$ cat src/rtl/sar_threshold_search_pkg.sv
// Shared definitions for the successive-approximation threshold search:
// state encoding and the default code width / verdict timeout.
package sar_threshold_search_pkg;

  // Code width, shared with the three cascaded 3-bit comparator slices.
  localparam int SAR_W       = 9;
  localparam int SAR_TIMEOUT = 255;

  typedef enum logic [1:0] {
    ST_IDLE  = 2'd0,
    ST_TRIAL = 2'd1,
    ST_DONE  = 2'd2
  } sar_state_e;

endpackage

$ cat src/rtl/sar_timeout_counter.sv
// Counts trial cycles spent waiting for a comparator verdict.
// expired_o flags that one more waiting cycle reaches TIMEOUT.
module sar_timeout_counter #(
  parameter int TIMEOUT = 255,
  parameter int CW      = $clog2(TIMEOUT + 1)
) (
  input  logic clk,
  input  logic rst_n,
  input  logic clear_i,
  input  logic inc_i,
  output logic expired_o
);

  localparam logic [CW-1:0] LAST = CW'(TIMEOUT - 1);

  logic [CW-1:0] count_q, count_d;

  always_comb begin
    count_d = count_q;
    if (clear_i) begin
      count_d = '0;
    end else if (inc_i) begin
      count_d = count_q + 1'b1;
    end
  end

  always_ff @(posedge clk or negedge rst_n) begin
    if (!rst_n) begin
      count_q <= '0;
    end else begin
      count_q <= count_d;
    end
  end

  assign expired_o = (count_q == LAST);

endmodule

$ cat src/rtl/sar_threshold_search.sv
// Successive-approximation controller: issues MSB-first trial codes to the
// comparator chain and converges on the measured value from L/E/G verdicts.
module sar_threshold_search
  import sar_threshold_search_pkg::*;
#(
  parameter int W       = SAR_W,
  parameter int TIMEOUT = SAR_TIMEOUT
) (
  input  logic         clk,
  input  logic         rst_n,
  input  logic         start,
  output logic [W-1:0] trial,
  output logic         trial_valid,
  input  logic         cmp_valid,
  input  logic         cmp_lt,
  input  logic         cmp_eq,
  input  logic         cmp_gt,
  output logic         busy,
  output logic         done,
  output logic [W-1:0] result,
  output logic         exact,
  output logic         error,
  output logic [1:0]   dbg_state
);

  localparam int            KW    = (W > 1) ? $clog2(W) : 1;
  localparam logic [KW-1:0] K_TOP = KW'(W - 1);
  localparam logic [W-1:0]  ONE   = W'(1);

  // Handshake: trial is held stable while trial_valid=1; a verdict is
  // consumed only on a rising edge where cmp_valid=1, otherwise cmp_* are
  // ignored. A new trial (or the end of the search) follows every accepted
  // verdict on the next cycle.
  sar_state_e    state_q, state_d;
  logic [W-1:0]  acc_q, acc_d;
  logic [W-1:0]  trial_q, trial_d;
  logic [W-1:0]  result_q, result_d;
  logic [KW-1:0] k_q, k_d;
  logic          trial_valid_q, trial_valid_d;
  logic          busy_q, busy_d;
  logic          done_q, done_d;
  logic          exact_q, exact_d;
  logic          error_q, error_d;

  logic          cnt_clear, cnt_inc, cnt_expired;
  logic          v_eq, v_gt, v_bad, fin;
  logic [W-1:0]  acc_new;

  sar_timeout_counter #(.TIMEOUT(TIMEOUT)) u_timeout (
    .clk       (clk),
    .rst_n     (rst_n),
    .clear_i   (cnt_clear),
    .inc_i     (cnt_inc),
    .expired_o (cnt_expired)
  );

  always_comb begin
    state_d       = state_q;
    acc_d         = acc_q;
    trial_d       = trial_q;
    result_d      = result_q;
    k_d           = k_q;
    trial_valid_d = trial_valid_q;
    busy_d        = busy_q;
    done_d        = 1'b0;
    exact_d       = exact_q;
    error_d       = error_q;
    cnt_clear     = 1'b0;
    cnt_inc       = 1'b0;
    v_eq          = 1'b0;
    v_gt          = 1'b0;
    v_bad         = 1'b0;
    fin           = 1'b0;
    acc_new       = acc_q;

    case (state_q)
      ST_IDLE: begin
        if (start) begin
          acc_d         = '0;
          k_d           = K_TOP;
          trial_d       = ONE << K_TOP;
          trial_valid_d = 1'b1;
          busy_d        = 1'b1;
          result_d      = '0;
          exact_d       = 1'b0;
          error_d       = 1'b0;
          cnt_clear     = 1'b1;
          state_d       = ST_TRIAL;
        end
      end

      ST_TRIAL: begin
        if (cmp_valid) begin
          cnt_clear = 1'b1;
          // Exactly one verdict line must be high; anything else aborts.
          case ({cmp_lt, cmp_eq, cmp_gt})
            3'b100:  begin end
            3'b010:  v_eq  = 1'b1;
            3'b001:  v_gt  = 1'b1;
            default: v_bad = 1'b1;
          endcase
          acc_new = v_gt ? (acc_q | (ONE << k_q)) : acc_q;
          if (v_bad) begin
            fin      = 1'b1;
            result_d = acc_q;
            exact_d  = 1'b0;
            error_d  = 1'b1;
          end else if (v_eq) begin
            fin      = 1'b1;
            result_d = trial_q;
            exact_d  = 1'b1;
          end else if (k_q == '0) begin
            fin      = 1'b1;
            result_d = acc_new;
            exact_d  = 1'b0;
          end else begin
            acc_d   = acc_new;
            k_d     = k_q - 1'b1;
            trial_d = acc_new | (ONE << (k_q - 1'b1));
          end
        end else if (cnt_expired) begin
          fin      = 1'b1;
          result_d = acc_q;
          exact_d  = 1'b0;
          error_d  = 1'b1;
        end else begin
          cnt_inc = 1'b1;
        end
      end

      ST_DONE: state_d = ST_IDLE;

      default: state_d = ST_IDLE;
    endcase

    if (fin) begin
      state_d       = ST_DONE;
      done_d        = 1'b1;
      trial_valid_d = 1'b0;
      busy_d        = 1'b0;
      trial_d       = '0;
    end
  end

  always_ff @(posedge clk or negedge rst_n) begin
    if (!rst_n) begin
      state_q       <= ST_IDLE;
      acc_q         <= '0;
      trial_q       <= '0;
      result_q      <= '0;
      k_q           <= K_TOP;
      trial_valid_q <= 1'b0;
      busy_q        <= 1'b0;
      done_q        <= 1'b0;
      exact_q       <= 1'b0;
      error_q       <= 1'b0;
    end else begin
      state_q       <= state_d;
      acc_q         <= acc_d;
      trial_q       <= trial_d;
      result_q      <= result_d;
      k_q           <= k_d;
      trial_valid_q <= trial_valid_d;
      busy_q        <= busy_d;
      done_q        <= done_d;
      exact_q       <= exact_d;
      error_q       <= error_d;
    end
  end

  assign trial       = trial_q;
  assign trial_valid = trial_valid_q;
  assign busy        = busy_q;
  assign done        = done_q;
  assign result      = result_q;
  assign exact       = exact_q;
  assign error       = error_q;
  assign dbg_state   = state_q;

endmodule

$ cat config.mk
export PLATFORM = ihp-sg13g2
export DESIGN_NAME = sar_threshold_search
export DESIGN_NICKNAME = d
export VERILOG_FILES = /design/src/rtl/sar_threshold_search_pkg.sv /design/src/rtl/sar_timeout_counter.sv /design/src/rtl/sar_threshold_search.sv
export SDC_FILE = /design/constraint.sdc
export NUM_CORES = 1
export LEC_CHECK = 0
export ABC_AREA = 1
export BUFFER_PORTS_ARGS = -buffer_cell sg13g2_buf_4
export CORE_MARGIN = 17
export CORE_UTILIZATION = 60
export CTS_BUF_LIST = sg13g2_buf_2
export DETAILED_ROUTE_END_ITERATION = 10
export GPL_TIMING_DRIVEN = 0
export PLACE_DENSITY = 0.84
export SYNTH_ARGS = -nofsm -noshare
export SYNTH_HDL_FRONTEND = slang
export SYNTH_HIERARCHICAL = 1
export SYNTH_SLANG_ARGS = --single-unit
$ cat constraint.sdc
create_clock -name clk -period 1.62 [get_ports clk]
set_input_delay 0.162 -clock clk [delete_from_list [all_inputs] [get_ports clk]]
set_output_delay 0.162 -clock clk [all_outputs]
set_load 0.03 [all_outputs]
==> out/results.ini <==
[floorplan]
row_count = 22
nWellTaps = 0
die_y_um = 122
coreArea_um2 = 7220
die_area_um2 = 14800
start_util_pct = 63.6
num_io_pins = 32
fp.dieW_um = 122

[critical_path]
startpoint_type = register
r2r_slack_ns = 0.13
reg2reg_from = dbg_state[0]$_DFFE_PN0P_
cp_slowest_cell = dfrbpq_1
endpoint_kind = register
cp.required_ns = 1.75
path_max_fanout = 8
crit_end = u_timeout/count_q[7]$_DFFE_PN0P_
critPathArrivalTime_ns = 1.62
max_stage_delay_ns = 0.21
cp_cell_sequence = inv_2, nor2_2, buf_1, inv_2, nor2_2, inv_2, nor2_2, nand2_2, inv_2, nand3_1, nand2_1, nand2_1, nor2b_1
cp_common_cell = inv_2
crit_start = dbg_state[0]$_DFFE_PN0P_
r2r-end = u_timeout/count_q[7]$_DFFE_PN0P_
reg2reg_depth = 13
worstSetupPathType = register to register

[clock_network]
cts_setup_buffers = 0
clk_latency_ns = 0.25
htreeDepth = 3
cts_tree = built
clkSinkCount = 45
ctsHoldBuffers = 0
clock-root-buffer = buf_2
cts_made_buffers = 9
cts_resized = 1
clock_path_buffers = 2
clk_pin_slew_ns = 0.07

[power_and_ir_drop]
seqPwrFrac_pct = 57.4
power_frac_comb_pct = 31.4
internal_power_mw = 2.16
power_frac_clock_pct = 11.3
p_leak_nw = 151
p_sw_share_pct = 30.7
p_switching_mw = 0.957
ir_drop_uv = 8510
p_per_area_nw_per_um2 = 586

[placement]
place_hpwl_um = 6830
port_buffers = 31
gp_congestion = 0.456

[timing]
period_share_pct = 91.9
worst_slew_pin_slew_ns = 0.261
skew_ns = 0.0107
drv_fanout = 0
setup_tns_ns = 0
finalSetupViolations = 0
fmax_mhz = 672
final_hold_viol_count = 0
slew_headroom_pct = 89.6
min_period_ns = 1.49
timing.final.max_slew_violations = 0
whs_ns = 0.283

[cells_and_area]
num_antenna_cells = 0
final_common_cell = nand2_1
final_cell_mix = nand2_1 (107), dfrbpq_1 (45), nor2_1 (38)
drive_gt1_share_pct = 21.5
area_delta_synth_final_pct = 15.6
final_nets = 410

[yosys]
syn_inst = 340
syn_nets = 347
syn_area_per_cell_um2 = 13.5
synth_area_leaders = dfrbpq_1 (48%), nand2_1 (17%), nor2_1 (6.0%)
ys_ff_latch = 45
ys_types = 26
synth_area_um2 = 4600
yosysSeqAreaShare_pct = 48.0
synth_warnings = 4
synth.top_cell.area_share_pct = 48.0
yosysTopAreaCell = dfrbpq_1

[drt]
route.metal4.wl_um = 511
wl_per_cell_um = 21.4
totalWireLength_um = 8640
route.detailed.drc = 0
vias = 2362
route.metal3.wl_um = 3860
wl_metal2_um = 4230
postRouteAntennaNets = 0
drt_iter0_drc = 122
firstDrtPassIters = 4
viasPerCell = 5.85

[grt]
metal4_usage_pct = 0
gr-total-overflow = 0
grtUsageTotal_pct = 8.57
grtUsagemetal2_pct = 21.4
metal3_usage_pct = 13.8
grt_max_degree = 9
grt_pass1_wl_um = 14100
antenna_found_initial = 0
busiest_layer = Metal2
grt_pass1_vias = 2380

[status]
status = finished, final reports clean

[worst_hold_path]
worstHoldPathType = input pin to register

[run]
maxCapViolations = 0

-- worst min path at each step --
| stage | to | start | slack [ns] | depth (start not counted) |
|---|---|---|---|---|
| after floorplan | acc_q[0]$_DFFE_PN0P_ | rst_n | 0.26 | 0 |
| after global placement | u_timeout/count_q[6]$_DFFE_PN0P_ | u_timeout/count_q[6]$_DFFE_PN0P_ | 0.28 | 2 |
| after detailed placement | u_timeout/count_q[6]$_DFFE_PN0P_ | u_timeout/count_q[6]$_DFFE_PN0P_ | 0.28 | 2 |
| after CTS | u_timeout/count_q[0]$_DFFE_PN0P_ | cmp_valid | 0.26 | 4 |
| after global routing | k_q[0]$_DFFE_PN0P_ | start | 0.26 | 5 |
| final | k_q[0]$_DFFE_PN0P_ | start | 0.28 | 5 |
-- flip-flops by register name (all words and copies together), names as in the netlist --
signal and count:
acc_q 9, result 9, trial 9, u_timeout/count_q 8
k_q 4, dbg_state 2, busy 1, done 1
error 1, exact 1
-- worst max-delay path, delay by kind of cell (launching register included) --
family | cells | cell delay, ns
flops | 1 | 0.21
buf+inv | 5 | 0.48
simple gates | 8 | 0.68
-- layout make-up --
cell class                 instances  area [um^2]
buffer                            10          103
clock buffer                       9         81.6
clock inverter                     3         16.3
fill                             333         1910
inverter                          34          205
multi-input combinational        251         2100
sequential                        45         2200
timing repair buffer              52          608
-- through the flow --
step | setup slack (ns) | cells | power [mW] | instance area (um^2) | utilization [%]
after floorplan | 0.394 | 340 | 2.39 | 4600 | -
after global placement | 0.185 | 371 | 2.70 | 5050 | 69.8
after detailed placement | -0.00756 | 392 | 2.78 | 5200 | 71.9
after CTS | 0.0312 | 404 | 3.12 | 5300 | 73.3
after global routing | -0.00269 | 404 | 3.27 | 5310 | 73.6
final | 0.132 | 404 | 3.11 | 5310 | 73.6
-- power groups by stage --
| stage | Clock (mW) | Combinational [mW] | Sequential [mW] |
|---|---|---|---|
| after floorplan | 0 | 0.509 | 1.88 |
| after global placement | 0 | 0.887 | 1.81 |
| after detailed placement | 0 | 0.956 | 1.82 |
| after CTS | 0.362 | 0.970 | 1.79 |
| after global routing | 0.402 | 1.07 | 1.80 |
| final | 0.351 | 0.977 | 1.79 |
-- cell families after synthesis --
| kind of cell | share of synthesized area, % |
|---|---|
| buf+inv | 6.67 |
| flops | 48.0 |
| simple gates | 39.7 |
| compound gates | 5.68 |
-- layer usage --
layer / part of all wire, % / vias up
Metal1: - / 1227
Metal5: 0.45 / -
Metal2: 49 / 1052
Metal3: 45 / 79
Metal4: 5.9 / 4
-- cells in the mapped netlist, drive strengths merged --
library cell	count
nor2	46
nor2b	5
and2	5
nor4	1
nand3b	1
nand4	1
nand2	124
a21oi	17
nand2b	6
buf	10
nand3	29
nor3	5
o21ai	7
a22oi	4
inv	34
dfrbpq	45
No activity file was read; power rests on OpenSTA's default activity.
